`config.mk`:
```
export PLATFORM = asap7
export DESIGN_NAME = scan_response_tx
export DESIGN_NICKNAME = d
export VERILOG_FILES = /design/src/rtl/scan_link_pkg.sv /design/src/rtl/scan_response_tx.sv
export SDC_FILE = /design/constraint.sdc
export NUM_CORES = 1
export LEC_CHECK = 0
export BUFFER_PORTS_ARGS = -buffer_cell BUFx2_ASAP7_75t_R
export CAP_MARGIN = 5
export CORE_MARGIN = 1
export CORE_UTILIZATION = 52
export CORNER = WC
export CTS_BUF_LIST = BUFx2_ASAP7_75t_R BUFx4_ASAP7_75t_R BUFx8_ASAP7_75t_R
export DETAILED_ROUTE_END_ITERATION = 12
export PLACE_DENSITY = 0.78
export SKIP_LAST_GASP = 1
export SLEW_MARGIN = 5
export SYNTH_ARGS = -nofsm -noshare
export SYNTH_HDL_FRONTEND = slang
export SYNTH_SLANG_ARGS = --single-unit
```
`constraint.sdc`:
```
# times in ps, capacitances in fF
create_clock -name clk -period 300 [get_ports clk]
set_input_delay 90 -clock clk [delete_from_list [all_inputs] [get_ports clk]]
set_output_delay 90 -clock clk [all_outputs]
set_load 2 [all_outputs]
```
`src/rtl/scan_link_pkg.sv`:
```
// Shared definitions for the scan link (transmitter and receiver).
//   tx_state_e  : transmitter frame state (IDLE, DATA, PAR)
//   PARITY_EVEN : value XORed into the data parity to give even parity
//   cnt_width() : width of a beat counter that must reach WIDTH without wrapping
package scan_link_pkg;

    typedef enum logic [1:0] {
        IDLE = 2'd0,
        DATA = 2'd1,
        PAR  = 2'd2
    } tx_state_e;

    localparam logic PARITY_EVEN = 1'b0;

    function automatic int cnt_width(input int width);
        return $clog2(width + 1);
    endfunction

endpackage

```
`src/rtl/scan_response_tx.sv`:
```
// Parallel-in, serial-out transmitter for the scan link. Accepts one WIDTH-bit
// word over a valid/ready handshake and shifts it out LSB-first, one bit per
// accepted beat, optionally followed by an even-parity bit.
// Ports:
//   clk, rst            : clock and synchronous active-high reset
//   in_valid/in_ready   : parallel word handshake, in_data is the word
//   so_valid/so_ready   : serial bit handshake, so_data is the bit
//   so_last             : current bit is the final bit of the frame
//   busy                : a frame is in progress
module scan_response_tx
    import scan_link_pkg::*;
#(
    parameter int WIDTH  = 8,
    parameter int PARITY = 1
) (
    input  logic             clk,
    input  logic             rst,
    input  logic             in_valid,
    output logic             in_ready,
    input  logic [WIDTH-1:0] in_data,
    output logic             so_valid,
    input  logic             so_ready,
    output logic             so_data,
    output logic             so_last,
    output logic             busy
);

    localparam int               CNT_W    = cnt_width(WIDTH);
    localparam logic [CNT_W-1:0] LAST_CNT = CNT_W'(WIDTH - 1);
    localparam bit               HAS_PAR  = (PARITY != 0);

    tx_state_e        state_q, state_d;
    logic [WIDTH-1:0] shreg_q, shreg_d;
    logic [CNT_W-1:0] cnt_q, cnt_d;
    logic             par_q, par_d;

    // Next-state logic
    always_comb begin
        state_d = state_q;
        shreg_d = shreg_q;
        cnt_d   = cnt_q;
        par_d   = par_q;
        case (state_q)
            IDLE: begin
                if (in_valid && in_ready) begin
                    shreg_d = in_data;
                    cnt_d   = '0;
                    par_d   = (^in_data) ^ PARITY_EVEN;
                    state_d = DATA;
                end
            end
            DATA: begin
                if (so_ready) begin
                    shreg_d = shreg_q >> 1;
                    cnt_d   = cnt_q + CNT_W'(1);
                    if (cnt_q == LAST_CNT) begin
                        state_d = HAS_PAR ? PAR : IDLE;
                    end
                end
            end
            PAR: begin
                if (so_ready) begin
                    state_d = IDLE;
                end
            end
            default: state_d = IDLE;
        endcase
    end

    // Outputs decode registered state only; rst gates in_ready so no word is
    // taken while the block is being reset.
    always_comb begin
        in_ready = 1'b0;
        so_valid = 1'b0;
        so_data  = 1'b0;
        so_last  = 1'b0;
        busy     = (state_q != IDLE);
        case (state_q)
            IDLE: in_ready = !rst;
            DATA: begin
                so_valid = 1'b1;
                so_data  = shreg_q[0];
                so_last  = !HAS_PAR && (cnt_q == LAST_CNT);
            end
            PAR: begin
                so_valid = 1'b1;
                so_data  = par_q;
                so_last  = 1'b1;
            end
            default: ;
        endcase
    end

    // Control state, reset
    always_ff @(posedge clk) begin
        if (rst) begin
            state_q <= IDLE;
            cnt_q   <= '0;
        end else begin
            state_q <= state_d;
            cnt_q   <= cnt_d;
        end
    end

    // Datapath, unreset: only observed outside IDLE, and always reloaded on entry
    always_ff @(posedge clk) begin
        shreg_q <= shreg_d;
        par_q   <= par_d;
    end

endmodule

```
==> results of run 1 <==
stage by stage:
step                setup slack (ps)  hold WS (ps)  cells  power, mW
finish                        -87.03         61.01    187     0.1303
global route                  -101.6         57.47    187     0.1352
CTS                           -88.24         61.07    186     0.1299
detailed placement            -35.60         94.33    177     0.1035
global placement              -27.45         93.58    177     0.1030
floorplan                     -28.28         101.8    112    0.09711
worst register-to-register path: stages (launching register included):
cell and delay [ps]:
DFFHQNx1 96, BUFx3 40, BUFx6f 27, BUFx2 42
AND3x4 53, OA211x2 53, OA211x2 50
cell usage in the layout, fill, tap and decap left out, drive strengths merged:
cell type	n
NAND2	6
AND2	2
OAI22	2
DFFHQN	15
AND3	9
AND5	1
AO32	1
OR4	2
XNOR2	7
AO21	7
BUF	48
AND4	2
OA211	3
OR3	12
NOR3	1
INV	16
AOI21	4
OA21	8
NOR2	5
power by group through the flow:
stage | combinational (mW) | clock (mW) | sequential, mW
global route | 0.0472 | 0.0275 | 0.0605
CTS | 0.0443 | 0.0255 | 0.0601
floorplan | 0.0352 | 0 | 0.0619
finish | 0.0448 | 0.0254 | 0.0601
detailed placement | 0.0416 | 0 | 0.0619
global placement | 0.0412 | 0 | 0.0618
flip-flops by register name, summed over array words and instances (netlist names):
name     cells
shreg_q      8
par_q        1
cnt_q        4
state_q      2
area by class of cell:
type / count / area (µm²) / share of cell area, %
Clock buffer: 4 / 0.2916 / 1.610
Multi-Input combinational cell: 72 / 7.961 / 43.96
Tap cell: 36 / 1.050 / 5.797
Sequential cell: 15 / 4.374 / 24.15
Timing Repair Buffer: 44 / 3.660 / 20.21
Inverter: 16 / 0.7727 / 4.267
worst max-delay path by stage:
stage / startpoint / end / slack (ps) / depth (start not counted)
finish: state_q[0]$_SDFFE_PP0P_ / in_ready / -87 / 4
global route: state_q[0]$_SDFFE_PP0P_ / in_ready / -102 / 4
CTS: state_q[0]$_SDFFE_PP0P_ / in_ready / -88 / 4
detailed placement: state_q[1]$_SDFFE_PP0P_ / in_ready / -36 / 5
global placement: state_q[1]$_SDFFE_PP0P_ / in_ready / -27 / 5
floorplan: rst / cnt_q[2]$_SDFFE_PP0P_ / -28 / 7
timing repair:
item	in CTS	in global routing
pin swaps	4	4
gates cloned	1	0
resized for setup	15	3
hold buffers	0	0
endpoints found under the setup margin	17	20
setup buffers	4	2
metal layers:
metal	vias to the layer above	track usage, %
M7	-	0
M6	0	0
M5	0	2.367
M4	12	2.151
M3	75	13.90
M2	542	16.75
M1	453	-
logic make-up (layout without fill, tap and decap cells):
kind of cell / count (synthesis) / in the layout
DFF: 15 / 15
buffers and inverters: 26 / 64
AOI/OAI and AO/OA: 25 / 25
and+or+nand+nor: 39 / 40
xor gates and xnor gates: 7 / 7
==> impl_results.md, run 1 <==
* Max FO, Critical Path at 4
* Slew headroom at 72.82%
* Placed inst area at 16.75 µm²
* First-iteration detailed-routing DRC count at 13
* Mapped Area at 13.72 µm²
* CTS Root Cell: BUFx2
* M3 WL post-DR at 126 µm
* Wire length on M4 at 28 µm
* CTS buffer count at 3
* LEAKAGE at 222.3 nW
* Synth Register Bits at 15
* FP Rows at 18
* Total gr overflow at 0
* Longest Clk Path Bufs at 2
* WS Path Type: reg -> out
* Failing checks: negative setup slack
* Vias/cell at 5.786
* Sequential power share at 46.1%
* Clock Latency Late Sink at 63 ps
* GR Util All Layers at 7.193%
* Compound-gate portion of the synthesized area at 19.34%
* DR top layer: M5
* Startpoint type of the worst setup path: register
* Area grow syn2layout at 31.99%
* Max Slew Vio Count at 0
* Critical Path AT at 297 ps
* Largest family of logic cells by synthesized area: simple AND/OR/NAND/NOR gates
* M2 wire length at 103 µm
* Routed WL at 266 µm
* Post-synthesis adder-cell area fraction at 0%
* Worst reg-to-reg path cell count at 6
* Hpwl dp at 201.4 µm
* Sequential element share of the synthesized area at 31.88%
* Critical Path RT at 210 ps
* Simple-Gate Fraction of Synth Area at 26.57%
* # clock sinks at 15
* Synth warnings at 1
* Max-Cap Viols at 0
* Syn Inst Count at 112
* Number of library cell types mapped by synthesis at 25
* Maximum VDD drop at 3.712 mV
* Final core occ at 73.40%
* GP Congestion at 0.4671
* Setup ws final at -87.03 ps
* Pre-Repair DR Iteration Count at 4
* First-pass GRT wire length at 466 µm
* Worst hold stages at 2
* Commonest cells post-synth: 15 x DFFHQNx1, 15 x INVx1, 12 x OR3x1
* Top delay family on crit path: flip-flops
* Buf+Inv Stages, Crit Path at 2
* FFs w/ async S/R, synth at 0%
* Share of post-route cells with drive strength above 1 at 50.99%
* Clock skew at 4.554 ps
* Post-Syn Nets at 124
* Avg WL per Cell at 1.422 µm
* F_max at 2584 MHz
* Xor-xnor portion of the synthesized cell area at 8.183%
* Starting density of the core at 55.62%
* Die area at 50.92 µm²
* CTS clk-pin slew, worst paths at 42 ps
* R2R Setup Slk at -58 ps
* Io pins at 17
* Setup TNS at -1070 ps
* Worst-Margin Slew at 86.97 ps
* Min cycle time layout at 387.0 ps
* Synth top area share at 31.88%
* Post-DRT Antenna Nets at 0
* Setup Viol. Count Final at 20
* Routed vias at 1082
* Die Ht at 7.136 µm
* CTS tree: built
* Worst r2r src: state_q[1]$_SDFFE_PP0P_
* Die W at 7.136 µm
* Final period util at 129.0%
* Antenna cells at 0
* Number of global-route vias before repair at 1061
* Final #Nets at 164
* Power Dens Cells at 7196 mW/mm²
* Port bufs at 16
* Mapped Avg Cell Area at 0.1225 µm²
* H-tree depth at 1
* Remaining DRCs at 0
* Worst R2R End: cnt_q[2]$_SDFFE_PP0P_
* Design Area, Final at 18.11 µm²
* Final Hold Viols at 0
* Status: finished with violations
* Hold Crit Class: in -> reg
* Sw Share at 28.14%
* Largest net degree at the start of global routing at 10
* Clock Power Share at 19.5%
* Top_reg_cell synth: DFFHQNx1
* Area leader, netlist: DFFHQNx1
* Filler cells at 132
* CORE AREA at 24.67 µm²
* Hold Path Sink: shreg_q[7]$_SDFFCE_PP0P_
* Combinational power share at 34.4%
* Hold Path Origin: in_data[7]
* CP cell instances: BUFx3 -> NAND2x2 -> NOR2x1 -> BUFx3
* Most frequent CP cell: BUFx3
* NetSw at 0.03666 mW
* Critical Path Slowest Stage Cell: DFFHQNx1
* Area contributors post-synth: DFFHQNx1 32%, XNOR2x2 8.2%, OR3x1 7.7%
* Cell internal pwr at 0.09342 mW
* Crit-path max cell delay at 115 ps
* RSZ-0062 raised after global routing: true
* CP endpoint kind: output port
Power figures use the tool's default switching activity.
==> run 2: changes to the inputs <==
--- a/config.mk
+++ b/config.mk
@@ -5,6 +5,7 @@
 export SDC_FILE = /design/constraint.sdc
 export NUM_CORES = 1
 export LEC_CHECK = 0
+export ABC_AREA = 1
 export BUFFER_PORTS_ARGS = -buffer_cell BUFx2_ASAP7_75t_R
 export CAP_MARGIN = 5
 export CORE_MARGIN = 1
@@ -12,7 +13,7 @@
 export CORNER = WC
 export CTS_BUF_LIST = BUFx2_ASAP7_75t_R BUFx4_ASAP7_75t_R BUFx8_ASAP7_75t_R
 export DETAILED_ROUTE_END_ITERATION = 12
-export PLACE_DENSITY = 0.78
+export PLACE_DENSITY = 0.79
 export SKIP_LAST_GASP = 1
 export SLEW_MARGIN = 5
 export SYNTH_ARGS = -nofsm -noshare
==> run 2 against run 1 <==
The run still ends with negative setup slack unresolved. Total power up 1.2%. First-iteration DRC count up 7.7%. Maximum frequency fell by 0.44%. Critical path depth up 1. Clock skew is 0.78 ps higher. Cell count decreased by 1.1%. Synthesized area fell by 5.7%. Core utilization rose by 2.8 points. Sequential share of layout area decreased by 0.12 points. Wire length shrank 14%. Largest cell class unchanged.
==> impl_results.md, run 2 <==
* Status: finished with violations
* Failing checks: negative setup slack
* Synth warnings at 1
* Worst reg-to-reg path cell count at 9
* RSZ-0062 raised after global routing: true
* First-iteration detailed-routing DRC count at 14
* Die area at 48.80 µm²
* Worst-Margin Slew at 67.30 ps
* Mapped Avg Cell Area at 0.1256 µm²
* NetSw at 0.03815 mW
* # clock sinks at 15
* R2R Setup Slk at -80 ps
* Critical Path AT at 299 ps
* Post-DRT Antenna Nets at 0
* Antenna cells at 0
* Hold_ws at 58.70 ps
* CP startpoint: state_q[0]$_SDFFE_PP0P_
* Biggest register: shreg_q
* Number of library cell types mapped by synthesis at 21
* LEAKAGE at 238.1 nW
* WS Path Type: reg -> out
* Startpoint type of the worst setup path: register
* Max FO, Critical Path at 3
* Max reg flops at 8
* Hpwl dp at 177.8 µm
* Hold Path Sink: shreg_q[7]$_SDFFCE_PP0P_
* Critical Path RT at 210 ps
* Critical Path Slowest Stage Cell: DFFHQNx1
* Maximum VDD drop at 3.898 mV
* Worst R2R End: shreg_q[2]$_DFFE_PP_
* Die W at 6.986 µm
* Longest Clk Path Bufs at 2
* Clock skew at 5.331 ps
* Power Dens Cells at 7251 mW/mm²
* Setup ws final at -88.73 ps
* CORE AREA at 23.88 µm²
* Number of global-route vias before repair at 969
* Sequential power share at 46.8%
* Worst r2r src: state_q[1]$_SDFFE_PP0P_
* Largest net degree at the start of global routing at 11
* Combinational power share at 34.0%
* H-tree depth at 1
* Clock Power Share at 19.3%
* Share of post-route cells with drive strength above 1 at 51.01%
* Avg WL per Cell at 1.232 µm
* CP endpoint kind: output port
* Remaining DRCs at 0
* Max Slew Vio Count at 0
* CTS tree: built
* Top_reg_cell synth: DFFHQNx1
* Sw Share at 28.91%
* GR Util All Layers at 5.985%
* CTS clk-pin slew, worst paths at 43 ps
* Mapped Area at 12.93 µm²
* Die Ht at 6.986 µm
* Total gr overflow at 0
* CTS Root Cell: BUFx2
* Synth top area share at 33.82%
* Setup Viol. Count Final at 19
* Routed WL at 228 µm
* Largest regs: shreg_q x8, cnt_q x4, state_q x2
* Syn Inst Count at 103
* Final Total Pwr at 0.1319 mW
* Worst hold stages at 2
* Final core occ at 76.19%
* Pre-Repair DR Iteration Count at 2
* Commonest cells post-synth: 16 x AO21x1, 15 x DFFHQNx1, 15 x NOR2x1
* Io pins at 17
* FFs w/ async S/R, synth at 0%
* F_max at 2572 MHz
* Filler cells at 122
* Area contributors post-synth: DFFHQNx1 34%, AO21x1 11%, NOR2x1 10%
* Cell internal pwr at 0.09355 mW
* Commonest non-fill, non-tap cell in the layout: BUFx2
* Final #Nets at 162
* Area grow syn2layout at 40.70%
* First-pass GRT wire length at 384 µm
* Final period util at 129.6%
* Routed vias at 967
* Min cycle time layout at 388.7 ps
* FP Rows at 18
* Area leader, netlist: DFFHQNx1
* Starting density of the core at 54.15%
* Clock Latency Late Sink at 64 ps
* Port bufs at 16
* Most frequent cell after synthesis: AO21x1
* Pre-CTS setup slack at -33.92 ps
* Max-Cap Viols at 0
* Final Hold Viols at 0
* Hold Crit Class: in -> reg
* Slew headroom at 78.97%
* Hold Path Origin: in_data[7]
* Vias/cell at 5.227
* Post-Syn Nets at 115
* GP Congestion at 0.4670
* Synth Register Bits at 15
* CTS buffer count at 3
* Commonest cells after routing, fill and taps aside: 27 x BUFx2, 16 x AO21x1, 15 x DFFHQNx1, 14 x NOR2x1, 11 x BUFx3
* Crit-path max cell delay at 93 ps
* Post-CTS Hold Fix Bufs at 0
* Sequential element share of the synthesized area at 33.82%
* CP cell instances: INVx2 -> BUFx6f -> NOR2x2 -> AO22x1 -> BUFx3
==> run 2: changes by cell type in the layout (fill, tap and decap cells not counted), moves of 6 or more <==
| cell | before | now |
|---|---|---|
| NAND2x1 | 2 | 10 |
| OR3x1 | 12 | 0 |
| XNOR2x2 | 7 | 1 |
| AO21x1 | 7 | 16 |
| BUFx2 | 35 | 27 |
| XOR2x2 | 0 | 6 |
| NOR2x1 | 4 | 14 |
| BUFx6f | 4 | 10 |
| AND3x1 | 7 | 1 |
==> run 2: metal layers <==
metal	global-route usage [%]	vias to the layer above	wire, µm
M4	2.359	16	19
M7	0	-	0
M2	11.65	486	82
M3	12.97	50	116
M6	0	0	0
M1	-	415	-
M5	2.067	0	9
==> run 2: per-stage QoR <==
step                      area (µm²)  instances  setup TNS, ps
final                          18.20        185          -1358
after global placement         16.55        174         -368.9
after floorplan                13.03        103         -704.5
after detailed placement       16.55        174         -467.0
after global routing           18.20        185          -1570
after CTS                      17.71        182          -1324
==> run 2: how the worst max path moves through the flow <==
stage | slack (ps) | end | depth (start not counted)
5_1_grt | -100 | so_data | 5
2_1_floorplan | -67 | shreg_q[0]$_DFFE_PP_ | 8
6_report | -89 | so_data | 5
3_5_place_dp | -34 | state_q[0]$_SDFFE_PP0P_ | 7
4_1_cts | -91 | so_data | 5
3_3_place_gp | -29 | state_q[0]$_SDFFE_PP0P_ | 7
==> run 2: area by class of cell <==
type | instances | area [µm²] | area share (%)
clock buffers | 4 | 0.2916 | 1.603
inverters | 14 | 0.7144 | 3.926
multi-input cells | 71 | 7.552 | 41.51
flip-flops and latches | 15 | 4.374 | 24.04
well taps | 36 | 1.050 | 5.769
repair buffers | 45 | 4.214 | 23.16
==> run 2: cells by family after synthesis <==
| kind of cell | count (synthesis) | synth area share, % |
|---|---|---|
| buffers and inverters | 17 | 8.230 |
| xor gates and xnor gates | 7 | 8.681 |
| and+or+nand+nor | 35 | 26.83 |
| DFF | 15 | 33.82 |
| AOI/OAI and AO/OA | 29 | 22.44 |
==> run 2: timing repair <==
action	4_1_cts	5_1_grt
setup buffers	5	3
endpoints found under the setup margin	19	19
pin swaps	9	11
resized for setup	21	6
==> run 2: critical path, delay by kind of cell, from the launching register on <==
family	cells	cell delay, ps
AOI/OAI and AO/OA	1	40
DFF	1	93
buffers and inverters	3	87
and+or+nand+nor	1	14
==> run 2: power groups by stage <==
stage	logic (mW)	clock network [mW]	registers [mW]
after detailed placement	0.0396	0	0.0636
after CTS	0.0431	0.0254	0.0617
after global routing	0.0467	0.0267	0.0620
final	0.0448	0.0254	0.0617
after global placement	0.0390	0	0.0635
after floorplan	0.0309	0	0.0633
==> run 3: changes to the inputs <==
--- a/config.mk
+++ b/config.mk
@@ -9,11 +9,10 @@
 export BUFFER_PORTS_ARGS = -buffer_cell BUFx2_ASAP7_75t_R
 export CAP_MARGIN = 5
 export CORE_MARGIN = 1
-export CORE_UTILIZATION = 52
+export CORE_UTILIZATION = 40
 export CORNER = WC
 export CTS_BUF_LIST = BUFx2_ASAP7_75t_R BUFx4_ASAP7_75t_R BUFx8_ASAP7_75t_R
 export DETAILED_ROUTE_END_ITERATION = 12
-export PLACE_DENSITY = 0.79
 export SKIP_LAST_GASP = 1
 export SLEW_MARGIN = 5
 export SYNTH_ARGS = -nofsm -noshare
==> run 3 against run 2 <==
The flow still finishes with violations (negative setup slack). Setup slack improved by 2.5 ps. First-iteration DRC count down 14%. Wire length is 13% lower. Via count is 8.2% lower. Clock power fell by 6%. Core utilization is 18 points lower. Critical endpoint unchanged. Largest power group unchanged. Highest routed layer unchanged.
==> impl_results.md, run 3 (same netlist as run 2, synthesis figures left out) <==
* CTS tree: built
* GR Util All Layers at 4.466%
* Placed inst area at 16.68 µm²
* Number of global-route vias before repair at 878
* CORE AREA at 30.33 µm²
* Vias/cell at 4.826
* CTS buffer count at 3
* Pre-Repair DR Iteration Count at 3
* Slew headroom at 80.16%
* WS Path Type: reg -> out
* Maximum VDD drop at 4.315 mV
* Startpoint type of the worst setup path: register
* Starting density of the core at 42.64%
* CP endpoint kind: output port
* Hold Path Origin: in_data[7]
* Max Slew Vio Count at 0
* Pre-CTS setup slack at -33.84 ps
* CP startpoint: state_q[0]$_SDFFE_PP0P_
* H-tree depth at 1
* Multi-input gate area at 7.552 µm²
* GP Congestion at 0.4687
* Clock Latency Late Sink at 65 ps
* Routed vias at 888
* LEAKAGE at 216.9 nW
* Longest Clk Path Bufs at 2
* RSZ-0062 raised after global routing: true
* Largest net degree at the start of global routing at 11
* Biggest register: shreg_q
* First-iteration detailed-routing DRC count at 12
* Power Dens Cells at 7235 mW/mm²
* Status: finished with violations
* Routed WL at 198 µm
* Filler cells at 163
* Max reg flops at 8
* Setup TNS at -898.2 ps
* Commonest cells after routing, fill and taps aside: 30 x BUFx2, 16 x AO21x1, 15 x DFFHQNx1, 14 x NOR2x1
* Design Area, Final at 17.51 µm²
* Max FO, Critical Path at 3
* Critical Path RT at 210 ps
* Hold Crit Class: in -> reg
* Min cycle time layout at 386.2 ps
* Die Ht at 7.686 µm
* Io pins at 17
* Remaining DRCs at 0
* Commonest non-fill, non-tap cell in the layout: BUFx2
* Hpwl dp at 168.3 µm
* Max-Cap Viols at 0
* Failing checks: negative setup slack
* Setup ws final at -86.21 ps
* Worst-Margin Slew at 63.50 ps
* Worst r2r src: state_q[1]$_SDFFE_PP0P_
* Final #Nets at 157
* Hold_ws at 55.81 ps
* Setup Viol. Count Final at 19
* Largest regs: shreg_q x8, cnt_q x4, state_q x2
* FF+latch area at 4.374 µm²
* Final period util at 128.7%
* CTS clk-pin slew, worst paths at 45 ps
* CTS Root Cell: BUFx2
* Critical Path AT at 296 ps
* FP Rows at 20
* Die area at 59.07 µm²
* # clock sinks at 15
* Total gr overflow at 0
* Avg WL per Cell at 1.076 µm
* Placed cells at 178
* Share of post-route cells with drive strength above 1 at 48.61%
* F_max at 2589 MHz
* Post-DRT Antenna Nets at 0
* Port bufs at 16
* Final Total Pwr at 0.1267 mW
* Area grow syn2layout at 35.41%
* Clock skew at 6.429 ps
* Fin cells at 184
* Final Hold Viols at 0
* Antenna cells at 0
* Final core occ at 57.74%
* Die W at 7.686 µm
* First-pass GRT wire length at 340 µm
[run 3: metal layers]
layer | GRT usage [%] | wire length (µm)
M2 | 9.904 | 85
M3 | 8.360 | 89
M4 | 1.555 | 13
M5 | 2.092 | 10
M6 | 0 | 0
M7 | 0 | 0
[run 3: power breakdown]
part / internal, mW / total, mW / switching, mW
combinational: 0.0234 / 0.0413 / 0.0177
sequential: 0.0572 / 0.0616 / 0.00436
clock: 0.00872 / 0.0238 / 0.0151
total: 0.0893 / 0.127 / 0.0371
[run 3: area by class of cell]
class	instances	share of cell area [%]
flip-flops and latches	15	24.98
inverters	14	3.913
repair buffers	40	19.73
well taps	40	6.661
clock inverters	1	0.3331
multi-input cells	71	43.13
clock buffers	3	1.249
[run 3: repair_timing]
action / 4_1_cts / 5_1_grt
setup buffers: 1 / 1
pin swaps: 2 / 1
gates resized for setup: 8 / 6
endpoints found under the hold margin: 0 / 0
endpoints found under the setup margin: 20 / 19
hold buffers: 0 / 0
[run 3: final timing paths]
| path | to | slack (ps) | cells after the start |
|---|---|---|---|
| hold reg to reg | cnt_q[2]$_SDFFE_PP0P_ | 97 | 3 |
| hold / removal | shreg_q[7]$_SDFFCE_PP0P_ | 56 | 2 |
| setup reg to reg | shreg_q[4]$_DFFE_PP_ | -52 | 8 |
| setup / recovery | so_data | -86 | 5 |
[run 3: worst max-delay path, cell delays in order (launching register included)]
cell and delay [ps]:
DFFHQNx1 93, INVx2 28, BUFx6f 29, NOR2x2 13, AO22x1 39, BUFx3 30
